[config.mk]
export PLATFORM = asap7
export DESIGN_NAME = uart_tx_arbiter
export DESIGN_NICKNAME = d
export VERILOG_FILES = /design/src/rtl/uart_tx_arbiter.sv
export SDC_FILE = /design/constraint.sdc
export NUM_CORES = 1
export LEC_CHECK = 0
export BUFFER_PORTS_ARGS = -buffer_cell BUFx2_ASAP7_75t_R
export CORE_ASPECT_RATIO = 1.5
export CORE_MARGIN = 1.2
export CORE_UTILIZATION = 31
export CORNER = WC
export CTS_CLUSTER_SIZE = 24
export DETAILED_ROUTE_END_ITERATION = 7
export PLACE_DENSITY_LB_ADDON = 0.15
export RECOVER_POWER = 100
export SYNTH_ARGS = -nofsm -noshare
export SYNTH_HDL_FRONTEND = slang
export SYNTH_SLANG_ARGS = --single-unit
[constraint.sdc]
# times in ps, capacitances in fF
create_clock -name clk -period 520 [get_ports clk]
set_input_delay 26 -clock clk [delete_from_list [all_inputs] [get_ports clk]]
set_output_delay 26 -clock clk [all_outputs]
set_load 0.5 [all_outputs]
[src/rtl/uart_tx_arbiter.sv]
// Purpose: arbitrates NUM_REQ byte sources onto one uart_tx launch port (round-robin if UART_ARB_RR_EN, else fixed priority).
// Latency: accept to tx_valid is 1 cycle; next accept no sooner than FRAME_CYCLES+GAP_CYCLES+2 cycles later.
// Backpressure: req_ready is a combinational one-hot strobe raised only in IDLE; requesters hold req_valid until served.
module uart_tx_arbiter #(
  parameter int CLK_FREQ   = 100_000_000,
  parameter int BAUD_RATE  = 1_000_000,
  parameter int DATA_BIT   = 8,
  parameter int STOP_BIT   = 1,
  parameter int CHECK_BIT  = 0,
  parameter int GAP_CYCLES = 0,
  parameter int NUM_REQ    = 4
) (
  input  logic                       clk,
  input  logic                       rst,
  input  logic [NUM_REQ-1:0]         req_valid,
  input  logic [NUM_REQ*8-1:0]       req_data,
  output logic [NUM_REQ-1:0]         req_ready,
  output logic [7:0]                 tx_data,
  output logic                       tx_valid,
  output logic                       busy,
  output logic [$clog2(NUM_REQ)-1:0] grant_id
);

  localparam int BIT_CYCLES   = CLK_FREQ / BAUD_RATE;
  localparam int FRAME_CYCLES = BIT_CYCLES * (1 + DATA_BIT + CHECK_BIT + STOP_BIT);
  localparam int WAIT_LOAD    = FRAME_CYCLES + GAP_CYCLES - 1;
  localparam int CNT_W        = (WAIT_LOAD > 0) ? $clog2(WAIT_LOAD + 1) : 1;
  localparam int GW           = $clog2(NUM_REQ);

  typedef enum logic [1:0] {IDLE, LAUNCH, WAIT} state_t;

  state_t           state;
  state_t           state_nxt;
  logic [CNT_W-1:0] cnt;
  logic [GW-1:0]    win_idx;
  logic             win_found;
  logic             accept;
  logic [7:0]       sel_byte;

`ifdef UART_ARB_RR_EN
  logic [GW-1:0] ptr;
  logic [GW-1:0] cand;

  // Round-robin search: first pending requester at or after ptr, wrapping.
  always_comb begin
    win_found = 1'b0;
    win_idx   = '0;
    cand      = '0;
    for (int k = 0; k < NUM_REQ; k++) begin
      cand = GW'((int'(ptr) + k) % NUM_REQ);
      if (!win_found && req_valid[cand]) begin
        win_found = 1'b1;
        win_idx   = cand;
      end
    end
  end

  // Pointer moves one past the winner on every accept.
  always_ff @(posedge clk) begin
    if (rst) begin
      ptr <= '0;
    end else if (accept) begin
      ptr <= (win_idx == GW'(NUM_REQ - 1)) ? '0 : win_idx + GW'(1);
    end
  end
`else
  // Fixed priority: the lowest pending index wins.
  always_comb begin
    win_found = |req_valid;
    win_idx   = '0;
    for (int k = NUM_REQ - 1; k >= 0; k--) begin
      if (req_valid[k]) win_idx = GW'(k);
    end
  end
`endif

  // Byte lane of the current winner.
  always_comb begin
    sel_byte = '0;
    for (int k = 0; k < NUM_REQ; k++) begin
      if (GW'(k) == win_idx) sel_byte = req_data[8*k +: 8];
    end
  end

  // Next-state and handshake outputs; reset masks ready, busy and launch.
  always_comb begin
    state_nxt = state;
    req_ready = '0;
    tx_valid  = 1'b0;
    accept    = 1'b0;
    busy      = (state != IDLE) && !rst;
    case (state)
      IDLE: begin
        if (win_found && !rst) begin
          accept             = 1'b1;
          req_ready[win_idx] = 1'b1;
          state_nxt          = LAUNCH;
        end
      end
      LAUNCH: begin
        tx_valid  = !rst;
        state_nxt = WAIT;
      end
      WAIT: begin
        if (cnt == '0) state_nxt = IDLE;
      end
      default: state_nxt = IDLE;
    endcase
  end

  // State register.
  always_ff @(posedge clk) begin
    if (rst) begin
      state <= IDLE;
    end else begin
      state <= state_nxt;
    end
  end

  // Byte capture on accept, frame-wait down-counter loaded at launch.
  always_ff @(posedge clk) begin
    if (rst) begin
      tx_data  <= '0;
      grant_id <= '0;
      cnt      <= '0;
    end else begin
      if (accept) begin
        tx_data  <= sel_byte;
        grant_id <= win_idx;
      end
      if (state == LAUNCH) begin
        cnt <= CNT_W'(WAIT_LOAD);
      end else if (state == WAIT && cnt != '0) begin
        cnt <= cnt - CNT_W'(1);
      end
    end
  end

endmodule

# Word level (Yosys, flattened, before mapping)

Cells that the tools add are included.

Register bits after elaboration: 22
Input bits: 38
Output and inout bits: 16
Logic and storage cells: 49

Add/sub/neg operators: 1
$lt $le $gt $ge: 2
Equal/unequal tests: 7
Multiplexer cells: 20
Reduce and logical (&&, ||, !) cells: 14

Operators by type and width:

| cell                  | number |
|---|---|
| $mux 8                | 4 |
| $mux 10               | 2 |
| $mux 2                | 6 |
| $logic_not 10->1      | 1 |
| $reduce_bool 10->1    | 1 |
| $sub 10x1->10 const B | 1 |
| $mux 4                | 2 |
| $pmux 2 s3            | 1 |
| $eq 2x2->1 const A    | 2 |
| $logic_and 1x1->1     | 4 |
| $logic_not 2->1       | 2 |
| $mux 1                | 4 |
| $ne 2x2->1 const B    | 2 |
| $reduce_bool 2->1     | 2 |
| $reduce_or 4->1       | 1 |
| $lt 2x3->1 const B    | 1 |
| $demux 1 s2           | 1 |
| $eq 1x2->1 const A    | 1 |
| $eq 2x1->1 const B    | 1 |
| $eq 2x2->1 const B    | 1 |
| $ge 2x1->1 const B    | 1 |
| $reduce_and 2->1      | 1 |
| $reduce_or 2->1       | 1 |
| $logic_not 1->1       | 1 |

# Logic depth before layout (Yosys ltp)

Gate-level depths: netlist (run 1).

Depth in word-level cells: 10
Mapped depth: 6
Gate-level depth less buffers: 4

# Worst setup path before layout (run 1)

No wires, ideal clock.

Path type: register to register
Start point: reg cnt[0]
End point: reg cnt[4]
Setup time: 26.9 ps
Data arrival time: 309.5 ps
Required time: 493.1 ps
Path slack: 183.6 ps
Cell stages (with the launch flop): 6
Path buffers: 1
Period minus slack after synthesis: 336.4 ps
Path through: DFFHQNx1 > AND4x1 > AND3x4 > AND3x1 > OA211x2 > BUFx6f

Word-level cells in the longest chain between the ends: 2
Elaborated cells on any way between the ends: 3
Classes of those cells: 1 x add/sub; 2 x reduce/logical

Ends and longest elaborated chain:

| element                                               | RTL line | source |
|---|---|---|
| from (decl)                                           | 34       | `logic [CNT_W-1:0] cnt;` |
| from (signal assigned)                                | 132      | `cnt <= CNT_W'(WAIT_LOAD);` |
| from (signal assigned)                                | 134      | `cnt <= cnt - CNT_W'(1);` |
| branches (longest 2 deep; another with $sub 10x1->10) | n/a      |  |

Several ways; the timed one is not identified.
A chain may end at the register's enable or synchronous reset.

# Final worst setup path (run 1)

Start point: reg state[0]
End point: out req_ready[2]

Word-level cells in the longest chain between the ends: 2

Ends and longest elaborated chain:

| element                | RTL line | source |
|---|---|---|
| from (decl)            | 32       | `state_t state;` |
| from (signal assigned) | 116      | `state <= state_nxt;` |
| $logic_not 2->1        | 92       | `case (state)` |
| $mux 4                 | 92       |  |
| to (decl)              | 17       | `output logic [NUM_REQ-1:0] req_ready,` |

Every way passes these cells.

==> results of run 1 <==
-- what timing repair did --
action | in CTS | in global routing
hold endpoints to repair | 4 | 2
setup buffers | 0 | 0
hold buffers | 2 | 2
gates resized for setup | 0 | 0
-- final timing paths --
path                                 start                       end  slack [ps]  cells past startpoint
setup reg to reg     state[1]$_SDFFE_PP0P_       cnt[4]$_SDFFE_PP0P_         140                      4
setup / recovery     state[0]$_SDFFE_PP0P_              req_ready[2]          44                      5
hold reg to reg   grant_id[0]$_SDFFE_PP0P_  grant_id[0]$_SDFFE_PP0P_          97                      2
hold / removal                 req_data[2]   tx_data[2]$_SDFFE_PP0P_           3                      3
-- power by group through the flow --
stage               clock network [mW]  logic (mW)  registers (mW)
global route                    0.0213      0.0452          0.0550
detailed placement                   0      0.0428          0.0562
finish                          0.0198      0.0426          0.0544
global placement                     0      0.0425          0.0562
floorplan                            0      0.0357          0.0549
CTS                             0.0201      0.0431          0.0546
-- cell families after synthesis --
| group | after synthesis | synth area share |
|---|---|---|
| simple gates | 50 | 0.2508 |
| compound gates | 50 | 0.3157 |
| buf+inv | 32 | 0.1012 |
| flops | 22 | 0.3323 |
-- flip-flops by register name, indices dropped and copies added (netlist names) --
signal	cells
tx_data	8
state	2
grant_id	2
cnt	10
-- worst register-to-register path, delay by kind of cell, from the launching register on --
kind                   cells  stage delay, ps
buffers and inverters      1              65
flip-flops                 1             127
AND/OR/NAND/NOR            2             132
AO/OA/AOI/OAI              1              38
-- area by class of cell --
class | count | area share
Inverter | 23 | 0.04052
Timing Repair Buffer | 58 | 0.1703
Multi-Input combinational cell | 100 | 0.4351
Tap cell | 70 | 0.08221
Sequential cell | 22 | 0.2584
Clock buffer | 4 | 0.01351
-- metrics by stage --
stage                     setup slack (ps)  area (um^2)  utilization  hold WS (ps)  instances
after global routing                 23.72        24.83       0.4123        0.8772        277
after global placement               139.0        24.35       0.4044         85.53        269
after detailed placement             132.1        24.35       0.4044         84.59        269
after CTS                            37.32        24.83       0.4123        0.6461        275
after floorplan                      183.6        19.30            -         29.77        154
final                                44.34        24.83       0.4123         2.804        277
-- Yosys cell counts --
cell,instances,share of area
AND2x2_ASAP7_75t_R,11,0.050
AND3x1_ASAP7_75t_R,11,0.050
AND3x2_ASAP7_75t_R,1,0.0053
AND3x4_ASAP7_75t_R,1,0.011
AND4x1_ASAP7_75t_R,3,0.016
AND4x2_ASAP7_75t_R,1,0.0060
AND5x1_ASAP7_75t_R,1,0.0060
AO21x1_ASAP7_75t_R,10,0.045
AO21x2_ASAP7_75t_R,5,0.026
AO221x1_ASAP7_75t_R,1,0.0076
AO222x2_ASAP7_75t_R,7,0.063
AO32x1_ASAP7_75t_R,6,0.036
AOI211x1_ASAP7_75t_R,3,0.027
AOI21x1_ASAP7_75t_R,6,0.036
AOI221x1_ASAP7_75t_R,1,0.011
BUFx2_ASAP7_75t_R,2,0.0076
BUFx3_ASAP7_75t_R,4,0.018
BUFx6f_ASAP7_75t_R,3,0.023
DFFHQNx1_ASAP7_75t_R,22,0.33
INVx1_ASAP7_75t_R,22,0.050
INVx2_ASAP7_75t_R,1,0.0030
NAND2x1_ASAP7_75t_R,10,0.045
NAND2x2_ASAP7_75t_R,1,0.0076
NOR2x1_ASAP7_75t_R,2,0.0091
NOR2x2_ASAP7_75t_R,2,0.015
OA211x2_ASAP7_75t_R,5,0.030
OA21x2_ASAP7_75t_R,5,0.026
OAI21x1_ASAP7_75t_R,1,0.0060
OR3x1_ASAP7_75t_R,3,0.014
OR4x1_ASAP7_75t_R,2,0.011
OR5x1_ASAP7_75t_R,1,0.0060
-- layer usage --
layer  track usage  share of wire
M2         0.08862           0.32
M3          0.1128           0.51
M4         0.03727           0.13
M5         0.01662          0.038
M6               0              0
M7               0              0
==> impl_metrics.xml, run 1 <==
<?xml version="1.0" encoding="UTF-8"?>
<metrics>
  <group name="timing">
    <metric name="setup_viol" unit="">0</metric>
    <metric name="number_of_hold_violations_in_the_final_report" unit="">0</metric>
    <metric name="timing.final.crit_period" unit="ps">475.7</metric>
    <metric name="timing.final.max_slew_violations" unit="">0</metric>
    <metric name="fin_worst_skew" unit="ps">7.518</metric>
    <metric name="rsz0062_at_grt" unit="">false</metric>
    <metric name="fin_setup_tns" unit="ps">0</metric>
    <metric name="max_slew.worst_pin.slew" unit="ps">150.6</metric>
    <metric name="post-route-period-util" unit="">0.9147</metric>
    <metric name="achievable-frequency" unit="GHz">2.102</metric>
    <metric name="max_slew_margin" unit="">0.5295</metric>
  </group>
  <group name="layout">
    <metric name="final_common_cell" unit="">BUFx2_ASAP7_75t_R</metric>
    <metric name="diodes" unit="">0</metric>
    <metric name="num-nets-final" unit="">246</metric>
    <metric name="fill_cells" unit="">306</metric>
    <metric name="multi_input_comb_area" unit="um^2">10.80</metric>
    <metric name="drive_gt1_frac" unit="">0.4783</metric>
    <metric name="area.growth.synth_to_final" unit="%">28.62</metric>
    <metric name="area.sequential" unit="um^2">6.415</metric>
    <metric name="layout_common_cells" unit="">61 x BUFx2_ASAP7_75t_R, 23 x INVx1_ASAP7_75t_R, 22 x DFFHQNx1_ASAP7_75t_R</metric>
  </group>
  <group name="critical_path">
    <metric name="timing_worst_setup_path_type" unit="">flop to output port</metric>
    <metric name="cp-start-kind" unit="">flop</metric>
    <metric name="critical-path-top-delay-family" unit="">flip-flops</metric>
    <metric name="cp.arrival" unit="ps">450</metric>
    <metric name="worstPathCellList" unit="">NAND2x2, AO21x2, NOR2x2, AND2x2, BUFx2</metric>
    <metric name="cp_max_fo" unit="">14</metric>
    <metric name="slowest_delay" unit="ps">146</metric>
    <metric name="worst-endpoint-required" unit="ps">494</metric>
    <metric name="critical-path-slowest-cell" unit="">DFFHQNx1_ASAP7_75t_R</metric>
    <metric name="cp-end-kind" unit="">output port</metric>
    <metric name="cp.buffers_inverters" unit="">1</metric>
  </group>
  <group name="floorplanning">
    <metric name="floorplan_die_width" unit="um">8.843</metric>
    <metric name="dieHeight" unit="um">12.07</metric>
    <metric name="num_rows" unit="">35</metric>
    <metric name="boundaryPins" unit="">54</metric>
    <metric name="design.core.area" unit="um^2">60.22</metric>
    <metric name="fp.dieArea" unit="um^2">106.7</metric>
    <metric name="initial_utilization" unit="">0.3206</metric>
  </group>
  <group name="hold_path">
    <metric name="hp-class" unit="">primary input to flop</metric>
  </group>
  <group name="clock_network">
    <metric name="ctsRootBufferMaster" unit="">BUFx2_ASAP7_75t_R</metric>
    <metric name="cts.htree.levels" unit="">1</metric>
    <metric name="clk_latency" unit="ps">73</metric>
    <metric name="clkSinkCount" unit="">22</metric>
    <metric name="cts_tree" unit="">built</metric>
    <metric name="ctsLongestPathBuffers" unit="">2</metric>
    <metric name="clkSlewWorstSetupHoldPaths" unit="ps">63</metric>
    <metric name="cts_inserted_buffers" unit="">3</metric>
  </group>
  <group name="pwr">
    <metric name="power_frac_seq" unit="">0.466</metric>
    <metric name="power" unit="mW">0.1169</metric>
    <metric name="power_switching_share" unit="">0.3266</metric>
    <metric name="p_sw" unit="mW">0.03818</metric>
    <metric name="p_clk_frac" unit="">0.170</metric>
    <metric name="intPower" unit="mW">0.07844</metric>
    <metric name="power.density_cell_area" unit="nW/um^2">4708</metric>
    <metric name="power.share.combinational" unit="">0.364</metric>
    <metric name="vdd_drop_max" unit="V">0.001043</metric>
    <metric name="power.leakage" unit="nW">278.2</metric>
  </group>
  <group name="global_routing">
    <metric name="grt_pass1_wl" unit="um">736</metric>
    <metric name="grt_pass1_vias" unit="">1651</metric>
    <metric name="global_route.usage.total" unit="">0.05255</metric>
    <metric name="overflow" unit="">0</metric>
    <metric name="maximum_number_of_pins_on_one_net_before_global_route_repair" unit="">17</metric>
  </group>
  <group name="logic_synthesis">
    <metric name="syn_avg_cell_area" unit="um^2">0.1254</metric>
    <metric name="synthDistinctLibCells" unit="">31</metric>
    <metric name="synthesis.area" unit="um^2">19.30</metric>
    <metric name="synth-seq-area-share" unit="">0.3323</metric>
    <metric name="ys.warnings.count" unit="">1</metric>
    <metric name="synth.ff_latch_count" unit="">22</metric>
    <metric name="synth.net_count" unit="">192</metric>
    <metric name="netlist_instances" unit="">154</metric>
  </group>
  <group name="placed_design">
    <metric name="io_buffers" unit="">53</metric>
    <metric name="place_congestion" unit="">0.5337</metric>
    <metric name="half_perimeter_wire_length_after_detailed_placement" unit="um">366.3</metric>
  </group>
  <group name="route">
    <metric name="detail_route.iter0.violations" unit="">18</metric>
    <metric name="m3WireLength" unit="um">227</metric>
    <metric name="drtPass1Iterations" unit="">4</metric>
    <metric name="m4RoutedLength" unit="um">57</metric>
    <metric name="ant_nets" unit="">0</metric>
    <metric name="m2Wirelength" unit="um">141</metric>
    <metric name="finalWirelength" unit="um">444</metric>
    <metric name="vias" unit="">1591</metric>
    <metric name="drc" unit="">0</metric>
    <metric name="wl_per_cell" unit="um">1.603</metric>
    <metric name="viasPerCell" unit="">5.744</metric>
  </group>
  <group name="run_status">
    <metric name="outcome" unit="">finished, final reports clean</metric>
  </group>
  <group name="job">
    <metric name="maxCapViolCount" unit="">0</metric>
  </group>
</metrics>
(Power assumes the default switching activity.)
==> run 2, diff against run 1 <==
--- a/config.mk
+++ b/config.mk
@@ -8,7 +8,7 @@
 export BUFFER_PORTS_ARGS = -buffer_cell BUFx2_ASAP7_75t_R
 export CORE_ASPECT_RATIO = 1.5
 export CORE_MARGIN = 1.2
-export CORE_UTILIZATION = 31
+export CORE_UTILIZATION = 46
 export CORNER = WC
 export CTS_CLUSTER_SIZE = 24
 export DETAILED_ROUTE_END_ITERATION = 7
==> constraint.sdc (replaced) <==
# times in ps, capacitances in fF
create_clock -name clk -period 411 [get_ports clk]
set_input_delay 20.55 -clock clk [delete_from_list [all_inputs] [get_ports clk]]
set_output_delay 20.55 -clock clk [all_outputs]
set_load 0.5 [all_outputs]
==> run 2 against run 1 <==
Worst hold slack better by 4.9 ps. Clock power increased by 25%. Global-route usage is 1.7 points higher. Cell count down 2.9%. Combinational power increased by 34%. Highest routed layer unchanged. Clock skew shrank 0.52 ps. Die area is 26% lower. Sequential power up 24%. Critical path type unchanged. Non-clock buffer count rose by 6. Register-to-register slack got worse by 110 ps. Setup slack worse by 12 ps.
==> impl_metrics.xml, run 2 (synthesized netlist as in run 1, its figures left out) <==
<?xml version="1.0" encoding="UTF-8"?>
<metrics>
  <group name="clock_network">
    <metric name="cts.htree.levels" unit="">1</metric>
    <metric name="cts_inserted_buffers" unit="">3</metric>
    <metric name="clk_latency" unit="ps">72</metric>
    <metric name="ctsRootBufferMaster" unit="">BUFx2_ASAP7_75t_R</metric>
    <metric name="clkSlewWorstSetupHoldPaths" unit="ps">61</metric>
    <metric name="ctsLongestPathBuffers" unit="">2</metric>
    <metric name="clkSinkCount" unit="">22</metric>
    <metric name="cts_tree" unit="">built</metric>
  </group>
  <group name="route">
    <metric name="wl_per_cell" unit="um">1.639</metric>
    <metric name="drtPass1Iterations" unit="">4</metric>
    <metric name="m3WireLength" unit="um">232</metric>
    <metric name="drc" unit="">0</metric>
    <metric name="vias" unit="">1640</metric>
    <metric name="ant_nets" unit="">0</metric>
    <metric name="m2Wirelength" unit="um">135</metric>
    <metric name="m4RoutedLength" unit="um">51</metric>
    <metric name="viasPerCell" unit="">6.097</metric>
    <metric name="finalWirelength" unit="um">441</metric>
    <metric name="detail_route.iter0.violations" unit="">43</metric>
  </group>
  <group name="layout">
    <metric name="fill_cells" unit="">215</metric>
    <metric name="final_core_utilization" unit="">0.6296</metric>
    <metric name="top_regs" unit="">cnt (10), tx_data (8)</metric>
    <metric name="largest_register_ff_count" unit="">10</metric>
    <metric name="drive_gt1_frac" unit="">0.4977</metric>
    <metric name="diodes" unit="">0</metric>
    <metric name="final_common_cell" unit="">BUFx2_ASAP7_75t_R</metric>
    <metric name="layout_common_cells" unit="">67 x BUFx2_ASAP7_75t_R, 23 x INVx1_ASAP7_75t_R, 21 x DFFHQNx1_ASAP7_75t_R</metric>
    <metric name="num-nets-final" unit="">252</metric>
    <metric name="top_register" unit="">cnt</metric>
    <metric name="area.growth.synth_to_final" unit="%">29.15</metric>
  </group>
  <group name="global_routing">
    <metric name="grt_pass1_vias" unit="">1724</metric>
    <metric name="global_route.usage.total" unit="">0.06968</metric>
    <metric name="maximum_number_of_pins_on_one_net_before_global_route_repair" unit="">17</metric>
    <metric name="overflow" unit="">0</metric>
    <metric name="grt_pass1_wl" unit="um">738</metric>
  </group>
  <group name="floorplanning">
    <metric name="fp.dieArea" unit="um^2">79.46</metric>
    <metric name="num_rows" unit="">28</metric>
    <metric name="floorplan_die_width" unit="um">7.689</metric>
    <metric name="initial_utilization" unit="">0.4875</metric>
    <metric name="design.core.area" unit="um^2">39.60</metric>
    <metric name="boundaryPins" unit="">54</metric>
    <metric name="dieHeight" unit="um">10.33</metric>
  </group>
  <group name="hold_path">
    <metric name="min_to" unit="">tx_data[4]$_SDFFE_PP0P_</metric>
    <metric name="hp-class" unit="">primary input to flop</metric>
    <metric name="timing.hold.worst_path_depth" unit="">3</metric>
    <metric name="worst_hold_startpoint" unit="">req_data[28]</metric>
  </group>
  <group name="timing">
    <metric name="timing.hold.ws" unit="ps">7.753</metric>
    <metric name="fin_worst_skew" unit="ps">7.001</metric>
    <metric name="number_of_hold_violations_in_the_final_report" unit="">0</metric>
    <metric name="achievable-frequency" unit="GHz">2.640</metric>
    <metric name="setup_viol" unit="">0</metric>
    <metric name="max_slew_margin" unit="">0.6791</metric>
    <metric name="max_slew.worst_pin.slew" unit="ps">102.7</metric>
    <metric name="timing.final.max_slew_violations" unit="">0</metric>
    <metric name="rsz0062_at_grt" unit="">false</metric>
    <metric name="timing.final.crit_period" unit="ps">378.8</metric>
    <metric name="fin_setup_tns" unit="ps">0</metric>
    <metric name="post-route-period-util" unit="">0.9217</metric>
  </group>
  <group name="placed_design">
    <metric name="place_congestion" unit="">0.5182</metric>
    <metric name="half_perimeter_wire_length_after_detailed_placement" unit="um">353.8</metric>
    <metric name="io_buffers" unit="">53</metric>
  </group>
  <group name="critical_path">
    <metric name="worst-endpoint-required" unit="ps">390</metric>
    <metric name="cp.arrival" unit="ps">358</metric>
    <metric name="rr_worst_depth" unit="">5</metric>
    <metric name="worstReg2RegEnd" unit="">cnt[6]$_SDFFE_PP0P_</metric>
    <metric name="cp-end-kind" unit="">output port</metric>
    <metric name="cp-start-kind" unit="">flop</metric>
    <metric name="cp_max_fo" unit="">10</metric>
    <metric name="regToRegSetupSlack" unit="ps">34</metric>
    <metric name="worstReg2RegStart" unit="">state[1]$_SDFFE_PP0P_</metric>
    <metric name="timing_worst_setup_path_type" unit="">flop to output port</metric>
  </group>
  <group name="pwr">
    <metric name="intPower" unit="mW">0.1004</metric>
    <metric name="vdd_drop_max" unit="V">0.002707</metric>
    <metric name="p_clk_frac" unit="">0.166</metric>
    <metric name="power.share.combinational" unit="">0.382</metric>
    <metric name="power_switching_share" unit="">0.3263</metric>
    <metric name="power.density_cell_area" unit="nW/um^2">5998</metric>
    <metric name="power.leakage" unit="nW">286.8</metric>
    <metric name="p_sw" unit="mW">0.04880</metric>
    <metric name="power_frac_seq" unit="">0.452</metric>
  </group>
  <group name="job">
    <metric name="maxCapViolCount" unit="">0</metric>
  </group>
  <group name="run_status">
    <metric name="outcome" unit="">finished, final reports clean</metric>
  </group>
</metrics>
==> run 2: changes by cell type in the layout (fill, tap and decap cells not counted) <==
| cell | delta |
|---|---|
| BUFx2_ASAP7_75t_R | +6 |
| AND3x1_ASAP7_75t_R | -1 |
| AND3x4_ASAP7_75t_R | +1 |
| DFFHQNx1_ASAP7_75t_R | -1 |
| DFFHQNx2_ASAP7_75t_R | +1 |
| NAND2x1_ASAP7_75t_R | +1 |
| NAND2x2_ASAP7_75t_R | -1 |
==> run 2: cell type report <==
type	count	area (um^2)	share of cell area
clock buffer	4	0.3353	0.01345
inverter	23	1.006	0.04035
multi-input combinational	100	10.86	0.4357
sequential	22	6.430	0.2579
tap	56	1.633	0.06550
timing repair buffer	64	4.666	0.1871
==> run 2: per-stage QoR <==
stage / total power, mW / setup WS (ps) / instances / area, um^2
finish: 0.1495 / 32.20 / 269 / 24.93
global route: 0.1550 / 14.51 / 269 / 24.93
CTS: 0.1501 / 28.10 / 268 / 24.95
detailed placement: 0.1253 / 47.31 / 256 / 24.01
global placement: 0.1244 / 55.84 / 256 / 24.01
floorplan: 0.1146 / 74.64 / 154 / 19.30
==> run 2: worst max-delay path, cell delays in order, from the launching register on <==
cell	delay (ps)
DFFHQNx2_ASAP7_75t_R	107
NAND2x1_ASAP7_75t_R	35
AO21x2_ASAP7_75t_R	40
NOR2x2_ASAP7_75t_R	30
AND2x2_ASAP7_75t_R	45
BUFx2_ASAP7_75t_R	29
==> run 2: power by group through the flow <==
stage	logic, mW	clock network [mW]	registers (mW)
after floorplan	0.0451	0	0.0694
after global placement	0.0543	0	0.0701
after detailed placement	0.0550	0	0.0703
after CTS	0.0573	0.0250	0.0679
after global routing	0.0603	0.0264	0.0683
final	0.0571	0.0248	0.0676
==> run 2: repair_timing <==
item                                    in CTS  in global routing
endpoints found under the setup margin       3                  0
setup buffers                                2                  0
hold buffers                                 6                  1
hold endpoints to repair                    10                  1
gates resized for setup                      1                  0
==> run 2: how the worst max path moves through the flow <==
| stage | from | to | slack [ps] | cells after the start |
|---|---|---|---|---|
| 6_report | state[1]$_SDFFE_PP0P_ | req_ready[3] | 32 | 5 |
| 5_1_grt | state[1]$_SDFFE_PP0P_ | cnt[6]$_SDFFE_PP0P_ | 15 | 5 |
| 4_1_cts | state[0]$_SDFFE_PP0P_ | req_ready[0] | 28 | 3 |
| 3_5_place_dp | state[1]$_SDFFE_PP0P_ | req_ready[1] | 47 | 5 |
| 3_3_place_gp | state[1]$_SDFFE_PP0P_ | req_ready[1] | 56 | 5 |
| 2_1_floorplan | cnt[0]$_SDFFE_PP0P_ | cnt[4]$_SDFFE_PP0P_ | 75 | 5 |
==> run 2: layer usage <==
metal | global-route usage | part of all wire | up-vias
M2 | 0.1156 | 0.31 | 856
M6 | 0 | 0 | 0
M7 | 0 | 0 | -
M4 | 0.04202 | 0.12 | 26
M1 | - | - | 676
M3 | 0.1479 | 0.53 | 82
M5 | 0.03175 | 0.048 | 0
==> run 3, diff against run 2 <==
--- a/config.mk
+++ b/config.mk
@@ -5,6 +5,7 @@
 export SDC_FILE = /design/constraint.sdc
 export NUM_CORES = 1
 export LEC_CHECK = 0
+export ABC_AREA = 0
 export BUFFER_PORTS_ARGS = -buffer_cell BUFx2_ASAP7_75t_R
 export CORE_ASPECT_RATIO = 1.5
 export CORE_MARGIN = 1.2
@@ -13,7 +14,7 @@
 export CTS_CLUSTER_SIZE = 24
 export DETAILED_ROUTE_END_ITERATION = 7
 export PLACE_DENSITY_LB_ADDON = 0.15
-export RECOVER_POWER = 100
+export RECOVER_POWER = 50
 export SYNTH_ARGS = -nofsm -noshare
 export SYNTH_HDL_FRONTEND = slang
 export SYNTH_SLANG_ARGS = --single-unit
==> constraint.sdc (replaced) <==
# times in ps, capacitances in fF
create_clock -name clk -period 411 [get_ports clk]
set_input_delay 61.65 -clock clk [delete_from_list [all_inputs] [get_ports clk]]
set_output_delay 61.65 -clock clk [all_outputs]
set_load 0.5 [all_outputs]
==> run 3 against run 2 <==
Critical path depth increased by 1. Flip-flop and latch count unchanged. Clock skew about the same. Sequential share of layout area increased by 0.15 points. Fmax decreased by 5.5%. Setup slack got worse by 22 ps. Utilization decreased by 0.37 points. Clock-buffer cell count unchanged. Register-to-register slack improved by 17 ps. Combinational power increased by 1%. Critical path type unchanged. Largest cell class unchanged. Highest routed layer unchanged.
==> impl_metrics.xml, run 3 (synthesized netlist as in run 1, its figures left out) <==
<?xml version="1.0" encoding="UTF-8"?>
<metrics>
  <group name="run_status">
    <metric name="outcome" unit="">finished, final reports clean</metric>
  </group>
  <group name="pwr">
    <metric name="power.leakage" unit="nW">288.7</metric>
    <metric name="vdd_drop_max" unit="V">0.002710</metric>
    <metric name="power.density_cell_area" unit="nW/um^2">6043</metric>
  </group>
  <group name="global_routing">
    <metric name="maximum_number_of_pins_on_one_net_before_global_route_repair" unit="">14</metric>
    <metric name="grt_pass1_vias" unit="">1658</metric>
    <metric name="overflow" unit="">0</metric>
    <metric name="grt_busiest_layer" unit="">M3</metric>
    <metric name="grt_use_m4" unit="">0.03992</metric>
    <metric name="global_route.usage.m3" unit="">0.1543</metric>
    <metric name="grt_pass1_wl" unit="um">725</metric>
    <metric name="global_route.usage.total" unit="">0.06856</metric>
    <metric name="gr_m2_demand_resource" unit="">0.1073</metric>
  </group>
  <group name="placed_design">
    <metric name="place_congestion" unit="">0.5120</metric>
    <metric name="post-place-ws" unit="ps">49.89</metric>
    <metric name="half_perimeter_wire_length_after_detailed_placement" unit="um">377.8</metric>
    <metric name="placed_cell_count" unit="">258</metric>
    <metric name="io_buffers" unit="">53</metric>
    <metric name="placed_area" unit="um^2">24.16</metric>
  </group>
  <group name="layout">
    <metric name="drive_gt1_frac" unit="">0.5024</metric>
    <metric name="fill_cells" unit="">243</metric>
    <metric name="num-nets-final" unit="">248</metric>
    <metric name="diodes" unit="">0</metric>
    <metric name="top_regs" unit="">cnt (10), tx_data (8)</metric>
    <metric name="layout_common_cells" unit="">59 x BUFx2_ASAP7_75t_R, 22 x INVx1_ASAP7_75t_R, 21 x DFFHQNx1_ASAP7_75t_R</metric>
    <metric name="final_common_cell" unit="">BUFx2_ASAP7_75t_R</metric>
    <metric name="final_cell_count_no_fill" unit="">265</metric>
    <metric name="top_register" unit="">cnt</metric>
    <metric name="largest_register_ff_count" unit="">10</metric>
    <metric name="final_area" unit="um^2">24.79</metric>
    <metric name="area.growth.synth_to_final" unit="%">28.40</metric>
  </group>
  <group name="floorplanning">
    <metric name="num_rows" unit="">28</metric>
    <metric name="boundaryPins" unit="">54</metric>
    <metric name="design.core.area" unit="um^2">39.60</metric>
    <metric name="dieHeight" unit="um">10.33</metric>
    <metric name="fp.dieArea" unit="um^2">79.46</metric>
    <metric name="initial_utilization" unit="">0.4875</metric>
    <metric name="floorplan_die_width" unit="um">7.689</metric>
  </group>
  <group name="clock_network">
    <metric name="cts_tree" unit="">built</metric>
    <metric name="ctsRootBufferMaster" unit="">BUFx2_ASAP7_75t_R</metric>
    <metric name="clkSinkCount" unit="">22</metric>
    <metric name="cts_stage_hold_buffer_count" unit="">0</metric>
    <metric name="clkSlewWorstSetupHoldPaths" unit="ps">60</metric>
    <metric name="ctsLongestPathBuffers" unit="">2</metric>
    <metric name="cts.htree.levels" unit="">1</metric>
    <metric name="cts_inserted_buffers" unit="">3</metric>
    <metric name="clk_latency" unit="ps">71</metric>
  </group>
  <group name="timing">
    <metric name="achievable-frequency" unit="GHz">2.495</metric>
    <metric name="number_of_hold_violations_in_the_final_report" unit="">0</metric>
    <metric name="worst_setup_margin" unit="ps">10.26</metric>
    <metric name="setup_viol" unit="">0</metric>
    <metric name="fin_worst_skew" unit="ps">7.027</metric>
    <metric name="timing.final.max_slew_violations" unit="">0</metric>
    <metric name="timing.hold.ws" unit="ps">4.778</metric>
    <metric name="timing.final.crit_period" unit="ps">400.7</metric>
    <metric name="post-route-period-util" unit="">0.9750</metric>
    <metric name="max_slew_margin" unit="">0.7586</metric>
    <metric name="max_slew.worst_pin.slew" unit="ps">77.26</metric>
  </group>
  <group name="critical_path">
    <metric name="worstReg2RegStart" unit="">state[1]$_SDFFE_PP0P_</metric>
    <metric name="critical_path.startpoint" unit="">state[0]$_SDFFE_PP0P_</metric>
    <metric name="critical-path-top-delay-family" unit="">flip-flops</metric>
    <metric name="cp-end-kind" unit="">output port</metric>
    <metric name="cp_max_fo" unit="">5</metric>
    <metric name="worst-endpoint-required" unit="ps">349</metric>
    <metric name="timing_worst_setup_path_type" unit="">flop to output port</metric>
    <metric name="worstPathCellList" unit="">BUFx3, NAND2x2, AO21x2, NOR2x2, AND2x2, BUFx2</metric>
    <metric name="slowest_delay" unit="ps">94</metric>
    <metric name="cp.arrival" unit="ps">339</metric>
    <metric name="cp.buffers_inverters" unit="">2</metric>
    <metric name="cp-start-kind" unit="">flop</metric>
    <metric name="critical-path-slowest-cell" unit="">DFFHQNx1_ASAP7_75t_R</metric>
  </group>
  <group name="route">
    <metric name="drtPass1Iterations" unit="">4</metric>
    <metric name="viasPerCell" unit="">6.208</metric>
    <metric name="finalWirelength" unit="um">432</metric>
    <metric name="detail_route.iter0.violations" unit="">24</metric>
    <metric name="ant_nets" unit="">0</metric>
    <metric name="drc" unit="">0</metric>
    <metric name="wl_per_cell" unit="um">1.630</metric>
    <metric name="vias" unit="">1645</metric>
  </group>
  <group name="hold_path">
    <metric name="hp-class" unit="">primary input to flop</metric>
    <metric name="worst_hold_startpoint" unit="">rst</metric>
  </group>
  <group name="job">
    <metric name="maxCapViolCount" unit="">0</metric>
  </group>
</metrics>
[run 3: cell count changes in the layout (fill, tap and decap cells not counted), sizes merged]
cell / previous run / this run
BUF: 68 / 64
[run 3: final cells by class]
type                       instances  area (um^2)  share of cell area
multi-input combinational        100        10.94              0.4412
inverter                          23        1.021             0.04118
tap                               56        1.633             0.06588
sequential                        22        6.430              0.2594
timing repair buffer              60        4.432              0.1788
clock buffer                       4       0.3353             0.01353
[run 3: worst reg2reg max path: cells and delay by family (launching register included)]
family | cells | stage delay, ps
buffers and inverters | 2 | 83
AND/OR/NAND/NOR | 2 | 120
flip-flops | 1 | 112
AO/OA/AOI/OAI | 1 | 25
[run 3: stage by stage]
step                power (mW)  TNS [ps]  utilization
floorplan               0.1146         0            -
global placement        0.1249         0       0.6101
detailed placement      0.1259         0       0.6101
CTS                     0.1493         0       0.6211
global route            0.1551    -1.639       0.6259
finish                  0.1498         0       0.6259
[run 3: final timing paths]
path | end | slack [ps] | cells after the start
min reg2reg | grant_id[0]$_SDFFE_PP0P_ | 100 | 2
min | state[0]$_SDFFE_PP0P_ | 5 | 2
max reg2reg | cnt[3]$_SDFFE_PP0P_ | 51 | 5
max | req_ready[3] | 10 | 6
[run 3: timing repair]
item | 4_1_cts | 5_1_grt
hold endpoints to repair | 0 | 0
endpoints found under the setup margin | 5 | 5
setup buffers | 1 | 2
pin swaps | 0 | 1
resized for setup | 2 | 2
[run 3: layer usage]
layer | vias to the layer above | wire (um) | part of all wire
M7 | - | 0 | 0
M6 | 0 | 0 | 0
M5 | 0 | 21 | 0.049
M4 | 27 | 50 | 0.12
M3 | 96 | 232 | 0.54
M2 | 854 | 128 | 0.30
M1 | 668 | - | -
[run 3: report_power, final]
| group | internal, mW | total, mW | switching, mW |
|---|---|---|---|
| registers | 0.0614 | 0.0676 | 0.00609 |
| logic | 0.0301 | 0.0577 | 0.0273 |
| clock network | 0.00934 | 0.0245 | 0.0152 |
| total | 0.101 | 0.150 | 0.0486 |
